**config.mk**
```make
export PLATFORM = asap7
export DESIGN_NAME = seq_serializer
export DESIGN_NICKNAME = d
export VERILOG_FILES = /design/src/rtl/seq_pkg.sv /design/src/rtl/seq_serializer.sv
export SDC_FILE = /design/constraint.sdc
export NUM_CORES = 1
export LEC_CHECK = 0
export BUFFER_PORTS_ARGS = -buffer_cell BUFx2_ASAP7_75t_R
export CAP_MARGIN = 25
export CORE_ASPECT_RATIO = 1.5
export CORE_MARGIN = 2.5
export CORE_UTILIZATION = 35
export CORNER = TC
export DETAILED_ROUTE_END_ITERATION = 6
export PLACE_DENSITY = 0.59
export SETUP_SLACK_MARGIN = 20.0
export SLEW_MARGIN = 0
export SYNTH_ARGS = -nofsm -noshare
export SYNTH_HDL_FRONTEND = slang
export SYNTH_SLANG_ARGS = --single-unit
```
**constraint.sdc**
```tcl
# times in ps, capacitances in fF
create_clock -name clock -period 270 [get_ports clock]
set_input_delay 27 -clock clock [delete_from_list [all_inputs] [get_ports clock]]
set_output_delay 27 -clock clock [all_outputs]
set_load 5 [all_outputs]
```
**src/rtl/seq_pkg.sv**
```systemverilog
// Shared definitions for the sequence-detector front end: FSM encodings
// and a bit-order helper used when loading LSB-first words.
package seq_pkg;

   localparam logic [1:0] ST_IDLE  = 2'b00;
   localparam logic [1:0] ST_SHIFT = 2'b01;
   localparam logic [1:0] ST_GAP   = 2'b10;

   typedef enum logic [1:0] {
      S_IDLE  = ST_IDLE,
      S_SHIFT = ST_SHIFT,
      S_GAP   = ST_GAP
   } ser_state_t;

   // Reverse the low 'width' bits of w; bits at and above 'width' come back as 0.
   // The 32-bit container covers every legal word width.
   function automatic logic [31:0] bit_reverse(input logic [31:0] w, input int width);
      logic [31:0] r;
      r = '0;
      for (int i = 0; i < 32; i++) begin
         if (i < width) r[i] = w[width-1-i];
      end
      return r;
   endfunction

endpackage

```
**src/rtl/seq_serializer.sv**
```systemverilog
// Parallel-to-serial front end: takes words over valid/ready and shifts them
// out one bit per bit period, MSB-first or LSB-first per word, with an
// optional idle gap between words.
module seq_serializer
   import seq_pkg::*;
#(
   parameter int   WIDTH      = 8,
   parameter int   GAP_CYCLES = 0,
   parameter logic IDLE_LEVEL = 1'b0
) (
   input  logic             clock,
   input  logic             reset,
   input  logic [WIDTH-1:0] word_in,
   input  logic             word_valid,
   output logic             word_ready,
   input  logic             msb_first,
   input  logic             bit_en,
   output logic             serial_out,
   output logic             serial_valid,
   output logic             last_bit,
   output logic             busy
);

   localparam int             CW       = (WIDTH > 1) ? $clog2(WIDTH) : 1;
   localparam logic [CW-1:0]  CNT_LOAD = CW'(WIDTH - 1);
   localparam logic [3:0]     GAP_LOAD = (GAP_CYCLES > 0) ? 4'(GAP_CYCLES - 1) : 4'd0;

   ser_state_t       state;
   logic [WIDTH-1:0] sr;
   logic [CW-1:0]    bit_cnt;
   logic [3:0]       gap_cnt;

   logic [31:0]      word_ext;
   logic [WIDTH-1:0] word_rev;
   logic [WIDTH-1:0] load_word;
   logic             accept;

   // Always shift out of the MSB; LSB-first words are reversed on load.
   always_comb begin
      word_ext              = '0;
      word_ext[WIDTH-1:0]   = word_in;
      word_rev              = WIDTH'(bit_reverse(word_ext, WIDTH));
      load_word             = msb_first ? word_in : word_rev;
   end

   // Ready in IDLE, or on the final bit when words may run back to back.
   // Held low while reset is asserted.
   always_comb begin
      word_ready = reset &&
                   ((state == S_IDLE) ||
                    ((state == S_SHIFT) && (bit_cnt == '0) && bit_en && (GAP_CYCLES == 0)));
      accept     = word_valid && word_ready;
   end

   // Valid and last-bit flags decode straight from registered state.
   always_comb begin
      serial_valid = (state == S_SHIFT);
      last_bit     = (state == S_SHIFT) && (bit_cnt == '0);
   end

   // Serializer FSM; serial_out and busy are registered alongside the state.
   always_ff @(posedge clock or negedge reset) begin
      if (!reset) begin
         state      <= S_IDLE;
         sr         <= '0;
         bit_cnt    <= '0;
         gap_cnt    <= '0;
         serial_out <= IDLE_LEVEL;
         busy       <= 1'b0;
      end else begin
         case (state)
            S_IDLE: begin
               if (accept) begin
                  sr         <= load_word;
                  bit_cnt    <= CNT_LOAD;
                  serial_out <= load_word[WIDTH-1];
                  busy       <= 1'b1;
                  state      <= S_SHIFT;
               end
            end
            S_SHIFT: begin
               if (bit_en) begin
                  if (bit_cnt != '0) begin
                     sr         <= sr << 1;
                     bit_cnt    <= bit_cnt - 1'b1;
                     serial_out <= sr[WIDTH-2];
                  end else if (GAP_CYCLES > 0) begin
                     gap_cnt    <= GAP_LOAD;
                     serial_out <= IDLE_LEVEL;
                     state      <= S_GAP;
                  end else if (accept) begin
                     // next word follows with no bubble
                     sr         <= load_word;
                     bit_cnt    <= CNT_LOAD;
                     serial_out <= load_word[WIDTH-1];
                  end else begin
                     serial_out <= IDLE_LEVEL;
                     busy       <= 1'b0;
                     state      <= S_IDLE;
                  end
               end
            end
            S_GAP: begin
               if (bit_en) begin
                  if (gap_cnt == '0) begin
                     busy  <= 1'b0;
                     state <= S_IDLE;
                  end else begin
                     gap_cnt <= gap_cnt - 1'b1;
                  end
               end
            end
            default: begin
               serial_out <= IDLE_LEVEL;
               busy       <= 1'b0;
               state      <= S_IDLE;
            end
         endcase
      end
   end

endmodule

```
; Word-level counts from Yosys, hierarchy flattened
; Index checks and enable logic that the tools add are counted.
[word_totals]
register_bits = 19
inputBits = 13
output_inout_bits = 5
word_cells = 60
[classes]
add_sub_neg = 2
eq_ne = 8
mux = 28
n_bitwise = 2
reduce_logical = 14
[ops]
columns = operator, count
row1 = two-way mux 8 bit, 4
row2 = case mux 8 bit (2 select lines), 1
row3 = two-way mux 2 bit, 6
row4 = inequality test 2 bit (second input constant), 6
row5 = two-way mux 1 bit, 10
row6 = two-way mux 3 bit, 3
row7 = case mux 1 bit (3 select lines), 2
row8 = case mux 2 bit (3 select lines), 1
row9 = case mux 3 bit (2 select lines), 1
row10 = AND reduction 3 bit, 2
row11 = AND reduction 6 bit, 1
row12 = logical AND 1 bit, 4
row13 = logical NOT 4 bit, 1
row14 = subtractor 4 x 1 -> 4 bit (second input constant), 1
row15 = logical NOT 3 bit, 1
row16 = nonzero test 3 bit, 1
row17 = subtractor 3 x 1 -> 3 bit (second input constant), 1
row18 = == test 2 x 1 -> 1 bit (second input constant), 1
row19 = == test 2 bit (second input constant), 1
row20 = logical NOT 2 bit, 1
row21 = NOT 1 bit, 2
row22 = AND reduction 2 bit, 1
row23 = nonzero test 2 bit, 1
row24 = logical OR 1 bit, 1

; Longest topological paths before layout
; Gate-level depths: netlist (run 1).
[logic_depth]
word_depth = 10
mapped_depth = 5
ltp_nobuf = 4

; Least setup slack after synthesis (run 1)
; Ideal clock, no wire load.
[synth_path]
path_kind = flip-flop to flip-flop
startpoint = register busy (netlist name)
endpoint = register sr[1]
setup_time_ps = 18.9
t_arrival_ps = 195.4
t_required_ps = 251.1
path_slack_ps = 55.8
path_stages_with_launch = 6
path_buffers = 1
period_less_slack_ps = 214.2
path_cell_list = DFFASRHQNx1 -> BUFx6f -> AO31x2 -> AND4x2 -> AO22x1 -> AO21x2
[synth_rtl]
columns = item, line_no
row1 = to (signal assigned), seq_serializer.sv:74  ; sr <= load_word;
row2 = to (signal assigned), seq_serializer.sv:84  ; sr <= sr << 1;
row3 = to (signal assigned), seq_serializer.sv:93  ; sr <= load_word;
row4 = to (decl), seq_serializer.sv:29  ; logic [WIDTH-1:0] sr;

; Worst setup path after layout (run 1)
[layout_path]
startpoint = register bit_cnt[0]
endpoint = output port word_ready
[layout_between]
elab_chain_cells = 5
[layout_lines]
columns = item, line_no
row1 = from (decl), seq_serializer.sv:30  ; logic [CW-1:0] bit_cnt;
row2 = from (signal assigned), seq_serializer.sv:85  ; bit_cnt <= bit_cnt - 1'b1;
row3 = logical NOT 3 bit, seq_serializer.sv:51  ; ((state == S_SHIFT) && (bit_cnt == '0) && bit_en && (GAP_CYCLES == 0)));
row4 = logical AND 1 bit (2 in series), seq_serializer.sv:51
row5 = logical OR 1 bit, seq_serializer.sv:50  ; ((state == S_IDLE) ||
row6 = logical AND 1 bit, seq_serializer.sv:49  ; word_ready = reset &&
row7 = to (decl), seq_serializer.sv:15  ; output logic word_ready,
; Every way passes these cells.

==> results of run 1 <==
-- critical path: cells and delay by family, from the launching register on --
family / cells / cell delay, ps
AOI/OAI and AO/OA: 1 / 37
buffers and inverters: 1 / 28
DFF: 1 / 77
and+or+nand+nor: 1 / 27
-- cell families (layout without fill, tap and decap cells) --
logic type	after synthesis	after routing	share of synthesized area [%]
xor gates and xnor gates	2	2	2.799
buffers and inverters	14	43	6.616
other	1	12	0.3817
DFF	12	12	39.69
and+or+nand+nor	21	21	17.05
AOI/OAI and AO/OA	33	33	33.46
-- synth_stat cells --
library cell | number | area share, %
NAND2x1 | 2 | 1.5
AOI211x1 | 1 | 1.5
BUFx6f | 1 | 1.3
AO22x1 | 7 | 8.0
AND4x1 | 1 | 0.89
INVx2 | 1 | 0.51
OA31x2 | 1 | 1.9
BUFx2 | 1 | 0.64
OA21x2 | 1 | 0.89
AO21x1 | 10 | 7.6
NAND3x1 | 1 | 1.4
OR2x2 | 1 | 0.76
AND2x2 | 9 | 6.9
OA211x2 | 1 | 1.0
XNOR2x2 | 1 | 1.4
XOR2x2 | 1 | 1.4
INVx1 | 11 | 4.2
DFFASRHQNx1 | 12 | 40
AO21x2 | 6 | 5.3
AOI21x1 | 4 | 4.1
AO31x2 | 1 | 2.0
AO32x1 | 1 | 1.0
AND3x1 | 4 | 3.1
TIEHIx1 | 1 | 0.38
AND4x2 | 1 | 1.0
NOR2x1 | 2 | 1.5
-- sequential cells by signal, summed over array words and instances (netlist names) --
name / flops
busy: 1
bit_cnt: 3
sr: 7
serial_out: 1
-- worst paths after layout --
check                           startpoint    endpoint  depth (start not counted)
worst max register to register  bit_cnt[0]       sr[1]                          4
min in group clock                  bit_en  bit_cnt[1]                          4
worst min-delay path                 reset  serial_out                          2
worst min register to register  serial_out  serial_out                          1
worst max-delay path            bit_cnt[0]  word_ready                          3
max in group asynchronous            reset  bit_cnt[1]                          2
-- routing by layer --
| metal | vias to the layer above | share of wire (%) | global-route usage, % |
|---|---|---|---|
| M7 | - | 0 | 0 |
| M5 | 0 | 3.3 | 1.387 |
| M6 | 0 | 0 | 0 |
| M3 | 31 | 48 | 4.473 |
| M2 | 452 | 35 | 4.884 |
| M1 | 356 | - | - |
| M4 | 6 | 13 | 1.727 |
-- cell type report --
type                       instances  area [um^2]  share of cell area, %
clock buffer                       4       0.3937                  2.512
inverter                          12       0.5395                  3.442
multi-input combinational         56        6.109                  38.98
sequential                        12        4.549                  29.02
tap                               50        1.458                  9.302
tie                               12       0.5249                  3.349
timing repair buffer              27        2.100                  13.40
-- stage by stage --
step / worst slack [ps] / cell area [um^2]
global route: 24.46 / 15.67
CTS: 22.17 / 15.15
finish: 32.09 / 15.67
global placement: 42.58 / 14.59
detailed placement: 41.50 / 14.59
floorplan: 55.78 / 11.94
-- timing repair --
action | CTS | global route
endpoints found under the setup margin | 1 | 1
hold endpoints to repair | 12 | 0
gates cloned | 0 | 0
hold buffers | 1 | 0
pin swaps | 0 | 0
setup buffers | 1 | 6
-- power by group through the flow --
| stage | clock network [mW] | logic, mW | registers, mW |
|---|---|---|---|
| after CTS | 0.0423 | 0.166 | 0.0966 |
| after floorplan | 0 | 0.140 | 0.0938 |
| after global routing | 0.0444 | 0.196 | 0.0946 |
| final | 0.0414 | 0.187 | 0.0934 |
| after detailed placement | 0 | 0.161 | 0.0994 |
| after global placement | 0 | 0.160 | 0.100 |
==> flow_summary_export.csv, run 1 <==
group,metric,value,unit
status,status,"completed",
floorplanning,row_count,25,
worst_setup_path,critPathMaxFanout,5,
floorplanning,die_y,12.01,um
worst_setup_path,critPathMaxStageDelay,77,ps
grt,grt_pass1_vias,816,
drt,vias,845,
layout,diodes,0,
power_and_ir_drop,p_leak,10.30,nW
run,cap_violations,0,
worst_setup_path,critPathCaptureType,"output pin",
synthesis,synth_cells,83,
sta,period_needed,237.9,ps
cts,cts.sinks,12,
sta,period_share,88.12,%
grt,grt_first_pass_wirelength,375,um
cts,path_clk_slew,23,ps
layout,final_common_cell,"BUFx2",
drt,final_antenna_net_count,0,
sta,max_freq,4203,MHz
layout,fill_cells,186,
place,gp_congestion,0.4638,
drt,remaining_drc_errors,0,
synthesis,yosys_warnings,1,
layout,drive_above_1_share,44.72,%
worst_setup_path,path_class,"register to output pin",
sta,setup_viol,0,
power_and_ir_drop,p_clk_share,12.9,%
drt,wl_per_cell,1.387,um
worst_setup_path,slowest_stage,"DFFASRHQNx1",
power_and_ir_drop,internal_power,0.1936,mW
grt,grt-ovfl-total,0,
cts,clkLatencyLatePin,41,ps
synthesis,syn_area,11.46,um^2
sta,hold_slack,1.542,ps
drt,drt_iter0_markers,18,
sta,worst_slew_pin_slew,68.32,ps
cts,cts_tree,"done",
sta,final.setup.tns,0,ps
cts,cts_resized,0,
drt,vias_per_cell,4.884,
drt,wl_m4,32,um
floorplanning,io_pins,18,
power_and_ir_drop,switching_share,39.79,%
sta,slew_headroom,78.65,%
drt,route.layer.m2.wl,84,um
sta,clock_skew,2.522,ps
cts,cts_buffers,3,
synthesis,syn_avg_cell_area,0.1381,um^2
power_and_ir_drop,peakVddDrop,8879,uV
sta,hold_viol_final,0,
cts,clk_path_buf_depth,2,
floorplanning,fp.dieArea,116.1,um^2
worst_setup_path,crit_arrival,211,ps
worst_setup_path,worstPathRequired,243,ps
power_and_ir_drop,pwr_density_cell,20520,nW/um^2
worst_setup_path,path_cells,"AO31x2 -> AND3x1 -> BUFx2",
worst_setup_path,startpoint_type,"register",
drt,wirelength,240,um
sta,rsz0062_at_grt,"no",
floorplanning,start_util,36.99,%
power_and_ir_drop,p_sw,0.1280,mW
synthesis,ys_seq_area_share,39.69,%
worst_setup_path,worst-r2r-setup-slack,48,ps
drt,m3_length,114,um
power_and_ir_drop,pwr-share-seq,29.0,%
synthesis,ys_ff_latch,12,
power_and_ir_drop,power,0.3216,mW
floorplanning,chipWidth,9.672,um
place,dpl.cell_count,161,
drt,drtPass1Iterations,2,
layout,final_cells,173,
grt,grt_usage,2.521,%
cts,cts_max_level,1,
grt,grt_max_degree,17,
hold_path,worst_hold_path_type,"input port to async pin",
layout,post-route-util,50.59,%
synthesis,yosysUniqueCellTypes,26,
power_and_ir_drop,power_frac_comb,58.1,%
cts,cts-root-buf,"BUFx2",
floorplanning,core,30.98,um^2
place,numPortBuffers,17,
layout,syn2layout_area_growth,36.77,%
place,dp_hpwl,194.5,um
layout,finalNetCount,137,
layout,layout_common_cells,"21 x BUFx2, 12 x DFFASRHQNx1, 12 x TIEHIx1, 11 x INVx1, 10 x AO21x1",
sta,report.final.slew_viol_count,0,
(Power assumes the default switching activity.)
==> inputs of run 2 (changes only) <==
CORE_MARGIN = 1.2   (was 2.5)
clock period = 265 ps   (was 270 ps; I/O delays follow)
==> flow_summary_export.csv, run 2 (synthesis gave the netlist of run 1 again) <==
group,metric,value,unit
worst_setup_path,path_class,"register to output pin",
worst_setup_path,startpoint_type,"register",
worst_setup_path,worstPathRequired,239,ps
drt,remaining_drc_errors,0,
floorplanning,start_util,36.99,%
worst_setup_path,timing.rr.start,"busy",
cts,clk_path_buf_depth,2,
power_and_ir_drop,power_frac_comb,58.0,%
sta,max_freq,4237,MHz
layout,layout_common_cells,"21 x BUFx2, 12 x DFFASRHQNx1, 12 x TIEHIx1, 11 x INVx1, 10 x AO21x1",
drt,final_antenna_net_count,0,
layout,largestRegisters,"sr x7, bit_cnt x3",
worst_setup_path,path_cells,"AO31x2 -> AND3x1 -> BUFx2",
power_and_ir_drop,power,0.3211,mW
floorplanning,chipWidth,7.072,um
layout,final_common_cell,"BUFx2",
sta,period_needed,236.0,ps
place,dpl-instance-area,14.59,um^2
hold_path,worst_hold_path_type,"input port to async pin",
worst_setup_path,critPathCaptureType,"output pin",
drt,vias_per_cell,5.029,
power_and_ir_drop,p_clk_share,13.1,%
place,gp_congestion,0.4483,
grt,grt-ovfl-total,0,
cts,cts_resized,0,
cts,path_clk_slew,24,ps
layout,syn2layout_area_growth,35.24,%
layout,finalNetCount,135,
layout,drive_above_1_share,43.80,%
worst_setup_path,slowest_stage,"DFFASRHQNx1",
layout,final_area,15.50,um^2
sta,slew_headroom,78.63,%
floorplanning,row_count,25,
sta,report.final.slew_viol_count,0,
layout,diodes,0,
sta,worst_slew_pin_slew,68.38,ps
cts,cts.sinks,12,
drt,drt_iter0_markers,23,
layout,largest_reg_flops,7,
power_and_ir_drop,switching_share,39.98,%
status,status,"completed",
power_and_ir_drop,peakVddDrop,7290,uV
grt,grt_max_degree,17,
power_and_ir_drop,internal_power,0.1928,mW
floorplanning,io_pins,18,
sta,rsz0062_at_grt,"no",
sta,setup_viol,0,
cts,cts_tree,"done",
cts,clkLatencyLatePin,41,ps
floorplanning,die_y,9.408,um
sta,period_share,89.06,%
grt,grt_pass1_vias,875,
power_and_ir_drop,p_sw,0.1284,mW
power_and_ir_drop,p_leak,10.04,nW
floorplanning,core,30.98,um^2
layout,top_register,"sr",
cts,cts-root-buf,"BUFx2",
drt,wl_per_cell,1.251,um
place,dp_hpwl,175.1,um
cts,cts_buffers,3,
power_and_ir_drop,pwr-share-seq,28.8,%
drt,drtPass1Iterations,2,
worst_setup_path,r2r-end,"sr[4]",
grt,grt_first_pass_wirelength,372,um
run,cap_violations,0,
power_and_ir_drop,pwr_density_cell,20720,nW/um^2
worst_setup_path,crit_arrival,210,ps
place,numPortBuffers,17,
floorplanning,fp.dieArea,66.53,um^2
cts,cts_max_level,1,
worst_setup_path,critPathMaxStageDelay,71,ps
sta,final.setup.tns,0,ps
worst_setup_path,worst-r2r-setup-slack,42,ps
sta,hold_viol_final,0,
drt,wirelength,214,um
worst_setup_path,ff2ff_path_depth,4,
grt,grt_usage,4.359,%
worst_setup_path,critPathMaxFanout,5,
sta,clock_skew,3.427,ps
drt,vias,860,
[run 2: cell types whose count changed in the layout (fill, tap and decap cells not counted)]
| cell | before | now |
|---|---|---|
| BUFx3 | 9 | 7 |
[run 2: final cells by class]
class / count / area [um^2]
fill: 182 / 15.48
multi-input combinational: 56 / 6.109
sequential: 12 / 4.549
timing repair buffer: 25 / 1.925
tap: 50 / 1.458
inverter: 12 / 0.5395
tie: 12 / 0.5249
clock buffer: 4 / 0.3937
[run 2: power groups by stage]
stage	Clock (mW)	Combinational, mW	Sequential (mW)
floorplan	0	0.142	0.0956
global placement	0	0.162	0.102
detailed placement	0	0.163	0.101
CTS	0.0430	0.179	0.0947
global route	0.0446	0.196	0.0945
finish	0.0422	0.186	0.0926
[run 2: worst max-delay path by stage]
stage	endpoint	from	depth (start not counted)	slack [ps]
detailed placement	sr[5]	busy	4	37
global placement	sr[1]	bit_cnt[0]	4	39
finish	word_ready	busy	3	29
CTS	word_ready	bit_cnt[1]	3	22
floorplan	sr[1]	busy	5	51
global route	word_ready	busy	3	21
[run 2: worst max-delay path: cells and delay by family (launching register included)]
family                 cells  cell delay, ps
buffers and inverters      1              28
AND/OR/NAND/NOR            1              27
AO/OA/AOI/OAI              1              42
flip-flops                 1              71
[run 2: layer usage]
metal | vias to the layer above | track usage [%] | wire [um] | share of wire [%]
M7 | - | 0 | 0 | 0
M6 | 0 | 0 | 0 | 0
M5 | 0 | 2.079 | 6 | 2.8
M4 | 6 | 1.383 | 15 | 7.0
M3 | 32 | 9.309 | 113 | 53
M2 | 470 | 8.333 | 79 | 37
M1 | 352 | - | - | -
[run 2: per-stage QoR]
step / utilization (%) / setup WS [ps] / instances / hold slack, ps
after floorplan: - / 50.78 / 94 / 5.337
after global placement: 47.11 / 38.56 / 161 / 35.86
after detailed placement: 47.11 / 37.38 / 161 / 35.14
after CTS: 49.46 / 22.05 / 169 / 0.5540
after global routing: 50.02 / 20.52 / 171 / 0.7951
final: 50.02 / 28.98 / 171 / 0.4007
[run 2: timing repair]
item	in CTS	in global routing
pin swaps	0	0
hold endpoints to repair	12	0
setup buffers	3	2
hold buffers	1	0
setup endpoints to repair	2	1
==> inputs of run 3 (changes only) <==
CORE_ASPECT_RATIO = unset   (was 1.5)
CORE_UTILIZATION = 50   (was 35)
PLACE_DENSITY = 0.78   (was 0.59)
TNS_END_PERCENT = 5   (was unset)
==> flow_summary_export.csv, run 3 (synthesis gave the netlist of run 1 again) <==
group,metric,value,unit
cts,clk_path_buf_depth,2,
worst_setup_path,slowest_stage,"DFFASRHQNx1",
cts,path_clk_slew,24,ps
sta,final.setup.tns,0,ps
grt,grt-ovfl-total,0,
floorplanning,row_count,17,
sta,report.final.slew_viol_count,0,
cts,clkLatencyLatePin,41,ps
power_and_ir_drop,power,0.3246,mW
worst_setup_path,startpoint_type,"register",
sta,clock_skew,2.510,ps
layout,fill_cells,118,
grt,grt_first_pass_wirelength,375,um
layout,final_common_cell,"BUFx2",
layout,syn2layout_area_growth,31.93,%
place,dp_hpwl,171.7,um
sta,worst_slew_pin_slew,64.37,ps
grt,grt_pass1_vias,902,
layout,largestRegisters,"sr x7, bit_cnt x3",
drt,wl_per_cell,1.429,um
drt,drtPass1Iterations,3,
drt,vias_per_cell,5.833,
worst_setup_path,crit_arrival,209,ps
drt,final_antenna_net_count,0,
sta,hold_viol_final,0,
sta,period_share,88.84,%
floorplanning,io_pins,18,
power_and_ir_drop,p_leak,10.15,nW
floorplanning,chipWidth,7.187,um
layout,seqCellArea,4.549,um^2
power_and_ir_drop,peakVddDrop,9573,uV
place,numPortBuffers,17,
worst_setup_path,critPathMaxFanout,5,
layout,drive_above_1_share,44.26,%
worst_setup_path,critPathCaptureType,"output pin",
hold_path,worst_hold_path_type,"input port to async pin",
layout,top_register,"sr",
grt,grt_usage,5.792,%
sta,setup_viol,0,
status,status,"completed",
worst_setup_path,cp_num_buf_inv,1,
layout,layout_common_cells,"21 x BUFx2, 12 x DFFASRHQNx1, 12 x TIEHIx1, 11 x INVx1, 10 x AO21x1",
worst_setup_path,worstPathRequired,239,ps
drt,remaining_drc_errors,0,
run,cap_violations,0,
drt,vias,910,
cts,cts_buffers,3,
floorplanning,fp.dieArea,51.65,um^2
power_and_ir_drop,pwr_density_cell,21470,nW/um^2
floorplanning,core,21.56,um^2
worst_setup_path,path_delay_family,"flip-flops",
worst_setup_path,critPathMaxStageDelay,74,ps
grt,grt_max_degree,16,
worst_setup_path,path_class,"register to output pin",
layout,finalNetCount,136,
sta,max_freq,4248,MHz
layout,diodes,0,
worst_setup_path,worst-r2r-setup-slack,40,ps
layout,multi_input_area,6.109,um^2
worst_setup_path,path_cells,"AO31x2 -> AND3x1 -> BUFx2",
layout,largest_reg_flops,7,
cts,cts_tree,"done",
sta,rsz0062_at_grt,"no",
floorplanning,die_y,7.187,um
place,gp_congestion,0.4524,
cts,cts_max_level,1,
drt,wirelength,223,um
sta,slew_headroom,79.88,%
drt,drt_iter0_markers,25,
cts,cts.sinks,12,
floorplanning,start_util,53.14,%
cts,cts-root-buf,"BUFx2",
sta,period_needed,235.4,ps
[run 3: area by class of cell]
type,count,share of cell area [%]
Clock buffer,4,2.604
Tie cell,12,3.472
Timing Repair Buffer,26,13.31
Sequential cell,12,30.09
Tap cell,34,6.557
Inverter,12,3.568
Multi-Input combinational cell,56,40.40
[run 3: what timing repair did]
action / 4_1_cts / 5_1_grt
endpoints found under the setup margin: 1 / 2
hold buffers: 1 / 0
hold endpoints to repair: 12 / 0
resized for setup: 0 / 0
setup buffers: 4 / 2
[run 3: worst register-to-register path, stage delays in order (launching register included)]
cell,delay [ps]
DFFASRHQNx1,71
BUFx3,29
BUFx3,21
NOR2x1,18
AO21x1,37
AO22x1,34
[run 3: where the power goes]
| part | internal, mW | leakage, nW | total, mW | switching (mW) |
|---|---|---|---|---|
| logic | 0.0933 | 7.75 | 0.189 | 0.0958 |
| clock network | 0.0242 | 0.443 | 0.0430 | 0.0188 |
| registers | 0.0778 | 1.95 | 0.0926 | 0.0148 |
| total | 0.195 | 10.2 | 0.325 | 0.129 |
[run 3: metrics by stage]
stage          worst slack [ps]  utilization (%)  instance area (um^2)  cells  hold slack [ps]
2_1_floorplan             50.78                -                 11.94     94            5.337
3_3_place_gp              36.33            65.52                 14.13    145            46.59
3_5_place_dp              32.00            65.52                 14.13    145            46.75
4_1_cts                   20.47            69.30                 14.94    154            12.79
5_1_grt                   21.76            70.11                 15.12    156            13.06
6_report                  29.59            70.11                 15.12    156            12.57
[run 3: worst paths after layout]
path / startpoint / to / cells past startpoint
worst max-delay path: bit_cnt[2] / word_ready / 3
max in group asynchronous: reset / bit_cnt[1] / 3
worst min-delay path: reset / sr[5] / 3
min in group clock: bit_en / bit_cnt[1] / 4
worst max register to register: busy / sr[0] / 5
worst min register to register: serial_out / serial_out / 1
[run 3: layer usage]
layer | vias to the layer above | routed length [um] | global-route usage (%)
M1 | 354 | - | -
M4 | 20 | 10 | 1.556
M7 | - | 0 | 0
M6 | 0 | 0 | 0
M3 | 48 | 113 | 11.90
M2 | 488 | 78 | 11.16
M5 | 0 | 21 | 3.701
